### config.mk
export PLATFORM = ihp-sg13g2
export DESIGN_NAME = muldiv_unit_flat
export DESIGN_NICKNAME = d
export VERILOG_FILES = /design/src/rtl/muldiv_if.sv /design/src/rtl/muldiv_unit.sv /design/src/flat_wrapper.sv
export SDC_FILE = /design/constraint.sdc
export NUM_CORES = 1
export LEC_CHECK = 0
export BUFFER_PORTS_ARGS = -buffer_cell sg13g2_buf_2
export CAP_MARGIN = 10
export CORE_UTILIZATION = 40
export CTS_CLUSTER_DIAMETER = 40
export CTS_CLUSTER_SIZE = 8
export DETAILED_ROUTE_END_ITERATION = 8
export PLACE_DENSITY = 0.64
export SKIP_CTS_REPAIR_TIMING = 1
export SYNTH_ARGS = -nofsm -noshare
export SYNTH_HDL_FRONTEND = slang
export SYNTH_SLANG_ARGS = --single-unit
### constraint.sdc
create_clock -name clk -period 2.5 [get_ports clk]
set_clock_uncertainty 0.2 [all_clocks]
set_input_delay 0 -clock clk [delete_from_list [all_inputs] [get_ports clk]]
set_output_delay 0 -clock clk [all_outputs]
set_load 0.05 [all_outputs]
### src/rtl/muldiv_if.sv
// Bundle between the datapath and the multiply/divide unit: operation requests,
// HI/LO moves, the HI/LO registers and the stall/status outputs.
interface muldiv_if #(
  parameter int WIDTH = 32
);
  logic             start;
  logic [1:0]       op;
  logic [WIDTH-1:0] a;
  logic [WIDTH-1:0] b;
  logic             mthi;
  logic             mtlo;
  logic [WIDTH-1:0] wdata;
  logic             rd_hilo;
  logic [WIDTH-1:0] hi;
  logic [WIDTH-1:0] lo;
  logic             busy;
  logic             done;
  logic             stall;
  logic             dbz;
  logic [1:0]       dbg_state;

  modport master (
    output start, op, a, b, mthi, mtlo, wdata, rd_hilo,
    input  hi, lo, busy, done, stall, dbz, dbg_state
  );

  modport slave (
    input  start, op, a, b, mthi, mtlo, wdata, rd_hilo,
    output hi, lo, busy, done, stall, dbz, dbg_state
  );
endinterface

### src/rtl/muldiv_unit.sv
// Iterative HI/LO multiply/divide unit: 32 shift-add or restoring shift-subtract
// steps on operand magnitudes, then one sign fix-up cycle that writes HI/LO.
module muldiv_unit #(
  parameter int WIDTH = 32
) (
  input logic     clk,
  input logic     reset,
  muldiv_if.slave bus
);
  typedef enum logic [1:0] {IDLE = 2'd0, RUN = 2'd1, FIX = 2'd2} state_t;

  state_t           state;
  logic [4:0]       cnt;
  logic             div_q;
  logic             neg_lo;   // product sign (mul) or quotient sign (div)
  logic             neg_hi;   // remainder sign, follows the dividend
  logic [WIDTH-1:0] acc_hi;
  logic [WIDTH-1:0] acc_lo;
  logic [WIDTH-1:0] m_q;
  logic [WIDTH-1:0] a_raw;
  logic [WIDTH-1:0] hi_q;
  logic [WIDTH-1:0] lo_q;
  logic             busy_q;
  logic             done_q;
  logic             dbz_q;

  logic             sa;
  logic             sb;
  logic [WIDTH-1:0] mag_a;
  logic [WIDTH-1:0] mag_b;
  logic [WIDTH:0]   mul_sum;
  logic [WIDTH:0]   div_sh;
  logic [WIDTH:0]   div_diff;
  logic [2*WIDTH-1:0] prod;
  logic [2*WIDTH-1:0] prod_fix;
  logic [WIDTH-1:0] q_fix;
  logic [WIDTH-1:0] r_fix;

  // Odd op codes (MULT, DIV) are the signed variants.
  assign sa    = bus.op[0] & bus.a[WIDTH-1];
  assign sb    = bus.op[0] & bus.b[WIDTH-1];
  assign mag_a = sa ? -bus.a : bus.a;
  assign mag_b = sb ? -bus.b : bus.b;

  assign mul_sum  = {1'b0, acc_hi} + (acc_lo[0] ? {1'b0, m_q} : {(WIDTH+1){1'b0}});
  assign div_sh   = {acc_hi, acc_lo[WIDTH-1]};
  assign div_diff = div_sh - {1'b0, m_q};

  assign prod     = {acc_hi, acc_lo};
  assign prod_fix = neg_lo ? -prod : prod;
  assign q_fix    = neg_lo ? -acc_lo : acc_lo;
  assign r_fix    = neg_hi ? -acc_hi : acc_hi;

  // Handshake: start is a request taken only when busy=0 (IDLE); the unit
  // holds busy=1 until the fix-up edge and then pulses done for one cycle.
  // While busy, any start/move/HI-LO read from the datapath raises stall.
  always_ff @(posedge clk) begin
    if (reset) begin
      state  <= IDLE;
      cnt    <= '0;
      div_q  <= 1'b0;
      neg_lo <= 1'b0;
      neg_hi <= 1'b0;
      acc_hi <= '0;
      acc_lo <= '0;
      m_q    <= '0;
      a_raw  <= '0;
      hi_q   <= '0;
      lo_q   <= '0;
      busy_q <= 1'b0;
      done_q <= 1'b0;
      dbz_q  <= 1'b0;
    end else begin
      done_q <= 1'b0;
      case (state)
        IDLE: begin
          if (bus.start) begin
            state  <= RUN;
            busy_q <= 1'b1;
            cnt    <= '0;
            dbz_q  <= 1'b0;
            div_q  <= bus.op[1];
            neg_lo <= sa ^ sb;
            neg_hi <= sa;
            acc_hi <= '0;
            acc_lo <= mag_a;
            m_q    <= mag_b;
            a_raw  <= bus.a;
          end else begin
            if (bus.mthi) hi_q <= bus.wdata;
            if (bus.mtlo) lo_q <= bus.wdata;
          end
        end
        RUN: begin
          if (div_q) begin
            if (!div_diff[WIDTH]) begin
              acc_hi <= div_diff[WIDTH-1:0];
              acc_lo <= {acc_lo[WIDTH-2:0], 1'b1};
            end else begin
              acc_hi <= div_sh[WIDTH-1:0];
              acc_lo <= {acc_lo[WIDTH-2:0], 1'b0};
            end
          end else begin
            acc_hi <= mul_sum[WIDTH:1];
            acc_lo <= {mul_sum[0], acc_lo[WIDTH-1:1]};
          end
          cnt <= cnt + 5'd1;
          if (cnt == 5'd31) state <= FIX;
        end
        FIX: begin
          if (!div_q) begin
            hi_q <= prod_fix[2*WIDTH-1:WIDTH];
            lo_q <= prod_fix[WIDTH-1:0];
          end else if (m_q == '0) begin
            hi_q  <= a_raw;
            lo_q  <= '1;
            dbz_q <= 1'b1;
          end else begin
            hi_q <= r_fix;
            lo_q <= q_fix;
          end
          state  <= IDLE;
          busy_q <= 1'b0;
          done_q <= 1'b1;
          cnt    <= '0;
        end
        default: begin
          state  <= IDLE;
          busy_q <= 1'b0;
        end
      endcase
    end
  end

  assign bus.hi        = hi_q;
  assign bus.lo        = lo_q;
  assign bus.busy      = busy_q;
  assign bus.done      = done_q;
  assign bus.dbz       = dbz_q;
  assign bus.dbg_state = state;
  assign bus.stall     = busy_q & (bus.start | bus.mthi | bus.mtlo | bus.rd_hilo);
endmodule

### src/flat_wrapper.sv
// flat-port wrapper written by rule: the top's interface ports become plain ports
module muldiv_unit_flat 
#(
  parameter int WIDTH = 32
)
  (clk, reset, bus_start, bus_op, bus_a, bus_b, bus_mthi, bus_mtlo, bus_wdata, bus_rd_hilo, bus_hi, bus_lo, bus_busy, bus_done, bus_stall, bus_dbz, bus_dbg_state);
  muldiv_if #(.WIDTH(WIDTH)) bus_i ();
  input logic clk;
  input logic reset;
  input wire logic [$bits(bus_i.start)-1:0] bus_start;
  input wire logic [$bits(bus_i.op)-1:0] bus_op;
  input wire logic [$bits(bus_i.a)-1:0] bus_a;
  input wire logic [$bits(bus_i.b)-1:0] bus_b;
  input wire logic [$bits(bus_i.mthi)-1:0] bus_mthi;
  input wire logic [$bits(bus_i.mtlo)-1:0] bus_mtlo;
  input wire logic [$bits(bus_i.wdata)-1:0] bus_wdata;
  input wire logic [$bits(bus_i.rd_hilo)-1:0] bus_rd_hilo;
  output wire logic [$bits(bus_i.hi)-1:0] bus_hi;
  output wire logic [$bits(bus_i.lo)-1:0] bus_lo;
  output wire logic [$bits(bus_i.busy)-1:0] bus_busy;
  output wire logic [$bits(bus_i.done)-1:0] bus_done;
  output wire logic [$bits(bus_i.stall)-1:0] bus_stall;
  output wire logic [$bits(bus_i.dbz)-1:0] bus_dbz;
  output wire logic [$bits(bus_i.dbg_state)-1:0] bus_dbg_state;
  assign bus_i.start = bus_start;
  assign bus_i.op = bus_op;
  assign bus_i.a = bus_a;
  assign bus_i.b = bus_b;
  assign bus_i.mthi = bus_mthi;
  assign bus_i.mtlo = bus_mtlo;
  assign bus_i.wdata = bus_wdata;
  assign bus_i.rd_hilo = bus_rd_hilo;
  assign bus_hi = bus_i.hi;
  assign bus_lo = bus_i.lo;
  assign bus_busy = bus_i.busy;
  assign bus_done = bus_i.done;
  assign bus_stall = bus_i.stall;
  assign bus_dbz = bus_i.dbz;
  assign bus_dbg_state = bus_i.dbg_state;
  muldiv_unit #(.WIDTH(WIDTH)) u_core (.clk(clk), .reset(reset), .bus(bus_i));
endmodule
[Word-level counts from Yosys, hierarchy flattened]
Cells that the tools add are included.
Cells by class
  bitwise operators: 8
  mux-type cells: 36
  shift operators: 0
  reduce and logical (&&, ||, !) cells: 13
  add/subtract/negate cells: 8
  multiply operators: 0
  divide/modulo/power cells: 0
  $lt $le $gt $ge: 0
  eq/ne operators: 10
Operator list (count)
  two-way mux 32 bit: 18
  case mux 32 bit (2 select lines): 4
  negation 32 bit: 4
  two-way mux 64 bit: 1
  negation 64 bit: 1
  adder 32 x 33 -> 33 bit: 1
  subtractor 33 x 32 -> 33 bit: 1
  logical NOT 32 bit: 1
  case mux 5 bit (3 select lines): 1
  AND reduction 2 bit: 5
  != test 2 bit, second input constant: 4
  two-way mux 1 bit: 6
  != test 2 x 1 -> 1 bit, second input constant: 3
  AND reduction 3 bit: 2
  adder 5 x 1 -> 5 bit, second input constant: 1
  equality test 5 bit, second input constant: 1
  two-way mux 5 bit: 1
  two-way mux 2 bit: 2
  case mux 1 bit (2 select lines): 2
  case mux 2 bit (2 select lines): 1
  AND reduction 4 bit: 1
  nonzero test 2 bit: 2
  AND 1 bit: 3
  OR 1 bit: 3
  other kinds (6): 6
Word-level totals
  flip-flop bits (word level): 205
  memories kept: 0
  memory bits (writable): 0
  latch bits: 0
  memory bits (read-only): 0
  logic and storage cells: 89
  output and inout bits: 70

[Depth between registers and ports, before layout]
Gate-level depths: netlist (run 1).
  depth in word-level cells: 5
  mapped depth: 20

[Least setup slack after synthesis (run 1)]
No wires, ideal clock.
  path kind: flip-flop to flip-flop
  start: register u_core.acc_lo[1]
  end: register u_core.hi_q[28] (netlist: u_core.bus.hi[28])
  data required time: 2162 ps
  arrival: 2294 ps
  setup time: 138 ps
  buffers on the path: 6
  stages on the path, launching flop included: 19
  setup slack: -132 ps
  clock period less this slack: 2632 ps
  path through: dfrbpq_1 -> buf_8 -> or4_1 -> buf_4 -> or4_1 -> nor4_2 -> nand4_1 -> nor4_2 -> and4_1 -> buf_2 -> nand2_2 -> or3_1 -> buf_4 -> buf_16 -> buf_16 -> o21ai_1 -> xnor2_1 -> o21ai_1 -> a221oi_1
On the way
  cells in the longest elaborated chain, start to end: 4
RTL lines
  start, declared: line muldiv_unit.sv:18  | logic [WIDTH-1:0] acc_lo;
  start signal, assigned: line muldiv_unit.sv:86  | acc_lo <= mag_a;
  start signal, assigned: line muldiv_unit.sv:98  | acc_lo <= {acc_lo[WIDTH-2:0], 1'b1};
  start signal, assigned: line muldiv_unit.sv:101  | acc_lo <= {acc_lo[WIDTH-2:0], 1'b0};
  negation 64 bit: line muldiv_unit.sv:50  | assign prod_fix = neg_lo ? -prod : prod;
  two-way mux 64 bit: line muldiv_unit.sv:50
  two-way mux 32 bit: line muldiv_unit.sv:111  | if (!div_q) begin
  case mux 32 bit (2 select lines): line muldiv_unit.sv:75  | case (state)
  end signal, assigned: line muldiv_unit.sv:112  | hi_q <= prod_fix[2*WIDTH-1:WIDTH];
  end signal, assigned: line muldiv_unit.sv:115  | hi_q <= a_raw;
  end signal, assigned: line muldiv_unit.sv:119  | hi_q <= r_fix;
  end, declared: line muldiv_unit.sv:21  | logic [WIDTH-1:0] hi_q;
No other way between the ends.
A chain may end at the register's enable or synchronous reset.

[Final worst setup path (run 1)]
  start: register u_core.acc_lo[0]
  end: register u_core.hi_q[21] (netlist: u_core.bus.hi[21])
The elaborated chain is that of the path after synthesis.

==> impl_metrics.csv, run 1 <==
group,metric,value,unit
die,initial_core_util,0.405,
layout,instances_no_fill,3543,
pwr,power_density,283,nW/µm²
layout,regArea,10100,µm²
clock_network,cts_htree_levels,3,
sta,layout_setup_ws,-317,ps
yosys,avgSynthCellArea,12.5,µm²
placed_design,gp_congestion,0.544,
detailed_routing,drc,0,
min_path,hold_end,"u_core.bus.lo[27]$_SDFFE_PP0P_",
sta,drv_fanout,0,
clock_network,cts.sinks,205,
die,n_tap_cell,0,
clock_network,cts_buffers,62,
setup_path,crit_family,"simple AND/OR/NAND/NOR gates",
layout,final_cell_mix,"buf_1, o21ai_1, nand2_1",
detailed_routing,finalWirelength,95500,µm
yosys,synth-seq-cells,205,
setup_path,r2r_slack,-320,ps
yosys,syn_area,32900,µm²
yosys,synthCells,2640,
layout,diodes,0,
sta,setup_violations,59,
run_status,violations,"setup timing",
placed_design,place_hpwl,75200,µm
global_route,grt_overflow,0,
detailed_routing,dr_wl_metal3,40300,µm
detailed_routing,first_pass_iters,5,
detailed_routing,ant_nets,0,
pwr,irDropWorstVdd,0.0120,V
sta,hold_slack,35.3,ps
run_status,status,"finished with violations",
layout,syn_to_final_growth,35.7,%
sta,max_slew_margin,0.753,
layout,fin_util,0.550,
die,fp.dieArea,104000,µm²
yosys,synth.distinct_cells,37,
global_route,grt_max_degree,9,
sta,slew_violations,0,
die,core,81200,µm²
sta,min_period_over_period,1.13,
layout,drive_gt1_frac,0.137,
min_path,min_from,"bus_mtlo",
detailed_routing,vias_per_cell,6.02,
setup_path,cp-end-kind,"flip-flop",
placed_design,post-place-cells,3254,
clock_network,root_buffer,"buf_16",
layout,num-fill-cells,4658,
die,rows,75,
min_path,min_path_cells,5,
setup_path,crit_required,2430,ps
placed_design,portBuffers,173,
sta,worst_pin_slew,618,ps
detailed_routing,vias,21300,
setup_path,r2r-start,"u_core.acc_lo[0]$_SDFFE_PP0P_",
clock_network,clock_path_buffers,3,
global_route,grt_usage,0.114,
sta,max_freq,355,MHz
clock_network,cts_tree,"built",
setup_path,cpPeakStageDelay,240,ps
detailed_routing,drt-metal2-wl,47800,µm
sta,finalCriticalPeriod,2820,ps
setup_path,cp_max_fo,5,
global_route,grt_pass1_vias,20000,
sta,rsz0062_at_grt,"true",
setup_path,critical_path_class,"reg2reg",
min_path,worstHoldPathType,"in2reg",
setup_path,timing.rr.end,"u_core.bus.hi[21]$_SDFFE_PP0P_",
die,die_h,322,µm
global_route,grt_antenna_before_repair,0,
die,io_pins,174,
setup_path,startpoint_type,"flip-flop",
flow_run,drv_cap,0,
layout,multi_input_area,20100,µm²
pwr,total_leakage_power,2580,nW
yosys,yosysWarnings,1,
layout,final_common_cell,"buf_1",
setup_path,reg2reg_depth,16,
setup_path,worstPathCellList,"buf_8, or4_1, or4_1, nor4_2, nand4_1, buf_2, nor4_2, and4_1, nand2_2, or3_1, buf_8, or2_1, o21ai_1, xnor2_1, o21ai_1, a221oi_1",
detailed_routing,avgRoutedWirePerCell,27.0,µm
clock_network,clock_latency,280,ps
detailed_routing,first_iter_violations,1512,
global_route,grt_pass1_wl,139000,µm
detailed_routing,dr_wl_metal4,7380,µm
sta,hold_viol,0,
die,die_w,322,µm
setup_path,crit_slowest_cell,"or4_1",
clock_network,clkTransAtPathRegs,20,ps
setup_path,crit_arrival,2750,ps
setup_path,critPathBufInv,3,
layout,final_net_count,3606,
yosys,seq_area_frac_synth,0.305,
detailed_routing,top_layer_used,"Metal5",
==> kinds of logic after synthesis <==
logic type,count (synthesis),synth area share
muxes,20,0.0110
and+or+nand+nor,1035,0.265
other,1,0.000220
buffers and inverters,419,0.0977
DFF,205,0.305
xor gates and xnor gates,270,0.119
AOI/OAI and AO/OA,690,0.202
==> how the worst max path moves through the flow <==
stage               slack (ps)                           from                              to  cells after the start
floorplan                 -110  u_core.acc_lo[1]$_SDFFE_PP0P_  u_core.bus.hi[28]$_SDFFE_PP0P_                     18
detailed placement        -310  u_core.acc_lo[0]$_SDFFE_PP0P_  u_core.acc_hi[29]$_SDFFE_PP0P_                     19
finish                    -320  u_core.acc_lo[0]$_SDFFE_PP0P_  u_core.bus.hi[21]$_SDFFE_PP0P_                     16
global placement          -160  u_core.acc_lo[0]$_SDFFE_PP0P_  u_core.bus.hi[28]$_SDFFE_PP0P_                     16
global route              -430  u_core.acc_lo[0]$_SDFFE_PP0P_  u_core.acc_hi[29]$_SDFFE_PP0P_                     20
CTS                       -310  u_core.acc_lo[0]$_SDFFE_PP0P_  u_core.acc_hi[29]$_SDFFE_PP0P_                     19
==> cell type report <==
class                   count  share of cell area
clock buffers              77              0.0728
clock inverters            28             0.00499
repair buffers            929               0.203
inverters                  84              0.0107
tie cells                 205              0.0333
multi-input cells        2015               0.450
flip-flops and latches    205               0.225
==> per-layer routing <==
layer   vias to the layer above  GRT usage
Metal2                     9775      0.282
Metal5                        -          0
Metal3                     1058      0.179
Metal4                        6    0.00414
Metal1                    10500          -
==> worst reg2reg max path, stage delays in order, from the launching register on <==
cell and delay (ps):
dfrbpq_2 190, buf_8 80, or4_1 180, or4_1 240
nor4_2 160, nand4_1 140, buf_2 130, nor4_2 140
and4_1 210, nand2_2 60, or3_1 200, buf_8 110
or2_1 120, o21ai_1 120, xnor2_1 120, o21ai_1 130
a221oi_1 140
==> through the flow <==
stage          setup slack [ps]  area (µm²)  power [mW]  setup TNS, ps
6_report                   -317       44700        12.6         -10350
5_1_grt                    -429       44700        13.0         -21330
2_1_floorplan              -112       34400        5.99          -1700
3_5_place_dp               -305       37800        6.59          -9490
4_1_cts                    -308       41200        12.4         -10010
3_3_place_gp               -162       37800        6.56          -4520
==> state kept, by name (all words and copies together), names as in the netlist <==
signal,count
u_core.a_raw,32
u_core.acc_hi,32
u_core.acc_lo,32
u_core.bus.busy,1
u_core.bus.dbg_state,2
u_core.bus.dbz,1
u_core.bus.done,1
u_core.bus.hi,32
u_core.bus.lo,32
u_core.cnt,5
u_core.div_q,1
u_core.m_q,32
u_core.neg_hi,1
u_core.neg_lo,1
==> where the power goes <==
group / switching [mW] / internal [mW]
Combinational: 1.17 / 0.857
Sequential: 0.130 / 4.70
Clock: 1.58 / 4.21
Total: 2.87 / 9.76
==> synthesized netlist by cell type (all sizes together) <==
library cell,count,area share
a21o,26,0.010
a21oi,262,0.072
a221oi,35,0.015
a22oi,55,0.018
and2,46,0.013
and3,8,0.0031
and4,14,0.0062
buf,335,0.084
dfrbpq,205,0.30
inv,84,0.014
mux2,20,0.011
nand2,308,0.068
nand2b,92,0.026
nand3,52,0.014
nand3b,10,0.0039
nand4,15,0.0050
nor2,288,0.064
nor2b,30,0.0083
nor3,87,0.024
nor4,34,0.014
o21ai,312,0.086
or2,32,0.0088
or3,11,0.0042
or4,8,0.0035
tiehi,1,0.00022
xnor2,212,0.093
xor2,58,0.026
Power figures use the tool's default switching activity.
==> run 2, diff against run 1 <==
Settings changed: CORE_ASPECT_RATIO from default to 0.9.
==> impl_metrics.csv, run 2 (synthesis gave the netlist of run 1 again) <==
group,metric,value,unit
setup_path,r2r_slack,-210,ps
global_route,grt_max_degree,9,
layout,syn_to_final_growth,35.7,%
die,fp.dieArea,104000,µm²
die,rows,71,
sta,slew_violations,0,
run_status,status,"finished with violations",
sta,rsz0062_at_grt,"true",
clock_network,cts_tree,"built",
detailed_routing,vias,21000,
placed_design,portBuffers,173,
placed_design,pre_cts_ws,-284,ps
setup_path,crit_arrival,2670,ps
detailed_routing,vias_per_cell,5.93,
sta,max_freq,369,MHz
clock_network,cts_buffers,59,
detailed_routing,first_pass_iters,4,
min_path,worstHoldPathType,"in2reg",
detailed_routing,ant_nets,0,
die,initial_core_util,0.407,
clock_network,root_buffer,"buf_16",
sta,min_period_over_period,1.08,
clock_network,clkTransAtPathRegs,20,ps
sta,drv_fanout,0,
run_status,violations,"setup timing",
detailed_routing,finalWirelength,97000,µm
clock_network,clock_latency,290,ps
die,core,81000,µm²
layout,diodes,0,
global_route,grt_overflow,0,
sta,finalCriticalPeriod,2710,ps
clock_network,cts_htree_levels,3,
global_route,grt_pass1_wl,141000,µm
sta,setup_violations,60,
die,die_w,337,µm
global_route,grt_antenna_before_repair,0,
setup_path,startpoint_type,"flip-flop",
sta,layout_setup_ws,-212,ps
detailed_routing,first_iter_violations,1466,
layout,final_net_count,3600,
setup_path,cp_max_fo,8,
setup_path,crit_required,2460,ps
pwr,power.total,13.0,mW
setup_path,cp-end-kind,"flip-flop",
pwr,irDropWorstVdd,0.0108,V
sta,max_slew_margin,0.823,
pwr,total_leakage_power,2560,nW
pwr,power_density,290,nW/µm²
flow_run,drv_cap,0,
clock_network,cts.sinks,205,
die,n_tap_cell,0,
global_route,grt_pass1_vias,20000,
sta,worst_pin_slew,444,ps
clock_network,clock_path_buffers,3,
placed_design,gp_congestion,0.564,
global_route,grt_usage,0.116,
detailed_routing,avgRoutedWirePerCell,27.4,µm
sta,hold_viol,0,
detailed_routing,drc,0,
setup_path,critical_path_class,"reg2reg",
layout,final_common_cell,"buf_1",
placed_design,place_hpwl,77300,µm
die,io_pins,174,
layout,final_cell_mix,"buf_1, o21ai_1, nand2_1",
layout,drive_gt1_frac,0.139,
die,die_h,307,µm
[run 2: cell types whose count changed in the layout (fill, tap and decap cells not counted), sizes merged]
cell and delta:
buf +7, inv -5, dlygate4sd3 -5
[run 2: metrics by stage]
step / instance area, µm² / instances / hold slack (ps) / setup TNS [ps] / util
floorplan: 34400 / 2844 / -94.2 / -1700 / -
global placement: 37600 / 3240 / -23.2 / -4480 / 0.465
detailed placement: 37600 / 3240 / -16.9 / -7510 / 0.465
CTS: 41300 / 3345 / -354 / -8400 / 0.510
global route: 44700 / 3540 / 17.8 / -19280 / 0.552
finish: 44700 / 3540 / 8.12 / -7000 / 0.552
[run 2: report_power, final]
part	internal (mW)	switching, mW
Sequential	4.70	0.125
Combinational	0.843	1.19
Clock	4.51	1.60
Total	10.1	2.91
[run 2: path summary, 6_finish.rpt]
check             cells after the start                          start                       endpoint
hold / removal                        7                       bus_b[0]     u_core.m_q[6]$_SDFFE_PP0P_
setup reg to reg                     14  u_core.acc_lo[0]$_SDFFE_PP0P_  u_core.bus.hi[2]$_SDFFE_PP0P_
setup / recovery                     14  u_core.acc_lo[0]$_SDFFE_PP0P_  u_core.bus.hi[2]$_SDFFE_PP0P_
hold reg to reg                       2  u_core.a_raw[27]$_SDFFE_PP0P_  u_core.a_raw[27]$_SDFFE_PP0P_
[run 2: final cells by class]
type | instances | area, µm²
clock inverters | 23 | 181
flip-flops and latches | 205 | 10100
clock buffers | 82 | 3500
tie cells | 205 | 1490
inverters | 84 | 472
multi-input cells | 2015 | 20100
fillers | 4648 | 36300
repair buffers | 926 | 8870
[run 2: metal layers]
layer   vias up  routed length, µm  global-route usage
Metal4       18               6030             0.00443
Metal2     9642              47300               0.267
Metal5        -                284            0.000532
Metal3      848              43400               0.197
Metal1    10500                  -                   -
[run 2: critical path, stage by stage (launching register included)]
cell and delay, ps:
dfrbpq_2 190, or4_1 240, or4_1 190, nor4_2 120, nand4_1 190, nor4_2 190
and4_2 260, nand2_2 60, or3_2 230, buf_8 110, o21ai_1 100, xor2_1 90
o21ai_1 200, nand3_1 130, a21oi_1 80
==> run 3, diff against run 2 <==
Settings changed: CORE_UTILIZATION 40 to 34, CTS_CLUSTER_SIZE 8 to default, PLACE_DENSITY 0.64 to 0.55.
Clock period 2.5 ns to 3.5 ns, I/O delays scaled along.
==> impl_metrics.csv, run 3 (synthesis gave the netlist of run 1 again) <==
group,metric,value,unit
setup_path,r2r-start,"u_core.acc_lo[0]$_SDFFE_PP0P_",
clock_network,cts_htree_levels,3,
setup_path,crit_arrival,3220,ps
detailed_routing,first_pass_iters,4,
global_route,grt_antenna_before_repair,0,
sta,layout_setup_ws,245,ps
detailed_routing,first_iter_violations,1140,
setup_path,startpoint_type,"flip-flop",
die,die_h,330,µm
die,initial_core_util,0.346,
layout,num-fill-cells,6058,
die,fp.dieArea,120000,µm²
clock_network,cts.sinks,205,
pwr,power_density,220,nW/µm²
sta,finalCriticalPeriod,3260,ps
placed_design,place_hpwl,74400,µm
global_route,grt_pass1_vias,19000,
layout,fin_util,0.430,
min_path,min_from,"bus_mtlo",
sta,drv_fanout,0,
layout,syn_to_final_growth,24.4,%
setup_path,crit_required,3470,ps
setup_path,r2r_slack,240,ps
setup_path,reg2reg_depth,17,
die,n_tap_cell,0,
sta,tns,0,ps
sta,max_slew_margin,0.815,
pwr,total_leakage_power,3610,nW
detailed_routing,vias,19300,
layout,final_cell_mix,"o21ai_1, nand2_1, nor2_1",
pwr,irDropWorstVdd,0.00545,V
detailed_routing,avgRoutedWirePerCell,28.6,µm
detailed_routing,ant_nets,0,
min_path,min_path_cells,5,
clock_network,clock_path_buffers,3,
sta,worst_pin_slew,465,ps
clock_network,clkTransAtPathRegs,20,ps
setup_path,cp-end-kind,"flip-flop",
sta,hold_viol,0,
die,rows,77,
setup_path,timing.rr.end,"u_core.acc_hi[30]$_SDFFE_PP0P_",
layout,final_net_count,3250,
detailed_routing,drc,0,
global_route,grt_pass1_wl,135000,µm
setup_path,cpPeakStageDelay,290,ps
clock_network,root_buffer,"buf_16",
die,die_w,363,µm
setup_path,critical_path_class,"reg2reg",
sta,slew_violations,0,
sta,rsz0062_at_grt,"false",
sta,hold_slack,55.1,ps
global_route,grt_overflow,0,
global_route,grt_max_degree,9,
layout,diodes,0,
setup_path,worstPathCellList,"buf_1, buf_1, buf_1, buf_1, nand2_1, xor2_1, nor4_1, inv_1, nor3_1, and4_1, or4_1, a21oi_1, nand2b_1, mux2_1, nor4_1, mux2_1, nand4_1",
placed_design,pre_cts_ws,313,ps
sta,min_period_over_period,0.930,
run_status,status,"finished, final reports clean",
detailed_routing,vias_per_cell,6.05,
min_path,hold_end,"u_core.bus.lo[30]$_SDFFE_PP0P_",
layout,drive_gt1_frac,0.0941,
sta,max_freq,307,MHz
sta,setup_violations,0,
flow_run,drv_cap,0,
setup_path,crit_slowest_cell,"dfrbpq_1",
global_route,grt_usage,0.0964,
clock_network,cts_buffers,63,
layout,final_common_cell,"o21ai_1",
setup_path,cp_max_fo,8,
min_path,worstHoldPathType,"in2reg",
clock_network,clock_latency,290,ps
clock_network,cts_tree,"built",
placed_design,portBuffers,173,
setup_path,cpMostUsedCell,"buf_1",
detailed_routing,finalWirelength,91200,µm
die,io_pins,174,
placed_design,gp_congestion,0.526,
die,core,95300,µm²
run 3: cell types whose count changed in the layout (fill, tap and decap cells not counted), sizes merged:
| cell | delta |
|---|---|
| inv | +3 |
| dlygate4sd3 | +15 |
| buf | -369 |
run 3: worst max path at each step:
stage,from,endpoint,cells after the start
finish,u_core.acc_lo[0]$_SDFFE_PP0P_,u_core.acc_hi[30]$_SDFFE_PP0P_,17
detailed placement,u_core.acc_lo[0]$_SDFFE_PP0P_,u_core.bus.hi[4]$_SDFFE_PP0P_,16
floorplan,u_core.acc_lo[1]$_SDFFE_PP0P_,u_core.bus.hi[28]$_SDFFE_PP0P_,18
global placement,u_core.acc_lo[0]$_SDFFE_PP0P_,u_core.acc_hi[30]$_SDFFE_PP0P_,17
CTS,u_core.acc_lo[0]$_SDFFE_PP0P_,u_core.bus.hi[4]$_SDFFE_PP0P_,16
global route,u_core.acc_lo[0]$_SDFFE_PP0P_,u_core.bus.hi[4]$_SDFFE_PP0P_,16
run 3: power by group:
part	switching, mW	internal (mW)	total, mW
combinational	0.746	0.495	1.24
sequential	0.112	3.35	3.47
clock	1.16	3.15	4.32
total	2.02	7.00	9.02
run 3: metal layers:
metal	wire, µm	vias up	track usage
Metal5	29	-	0
Metal2	46400	9011	0.228
Metal4	3250	4	0.00260
Metal3	41500	502	0.161
Metal1	-	9767	-
run 3: layout make-up:
cell class	instances	area, µm²	area share
inverters	84	459	0.0112
tie cells	205	1490	0.0363
clock inverters	26	221	0.00540
multi-input cells	2015	19700	0.480
flip-flops and latches	205	10000	0.245
clock buffers	82	3410	0.0834
repair buffers	572	5670	0.138
run 3: worst max-delay path, delay by kind of cell (launching register included):
| family | cells | cell delay (ps) |
|---|---|---|
| xor gates and xnor gates | 1 | 110 |
| and+or+nand+nor | 8 | 1250 |
| DFF | 1 | 290 |
| AOI/OAI and AO/OA | 1 | 70 |
| muxes | 2 | 380 |
| buffers and inverters | 5 | 840 |
run 3: metrics by stage:
step	instances	cell area [µm²]	power, mW
after floorplan	2844	34400	4.28
after global placement	2950	35200	4.60
after detailed placement	2950	35200	4.61
after CTS	3058	38800	8.92
after global routing	3189	41000	9.29
final	3189	41000	9.02
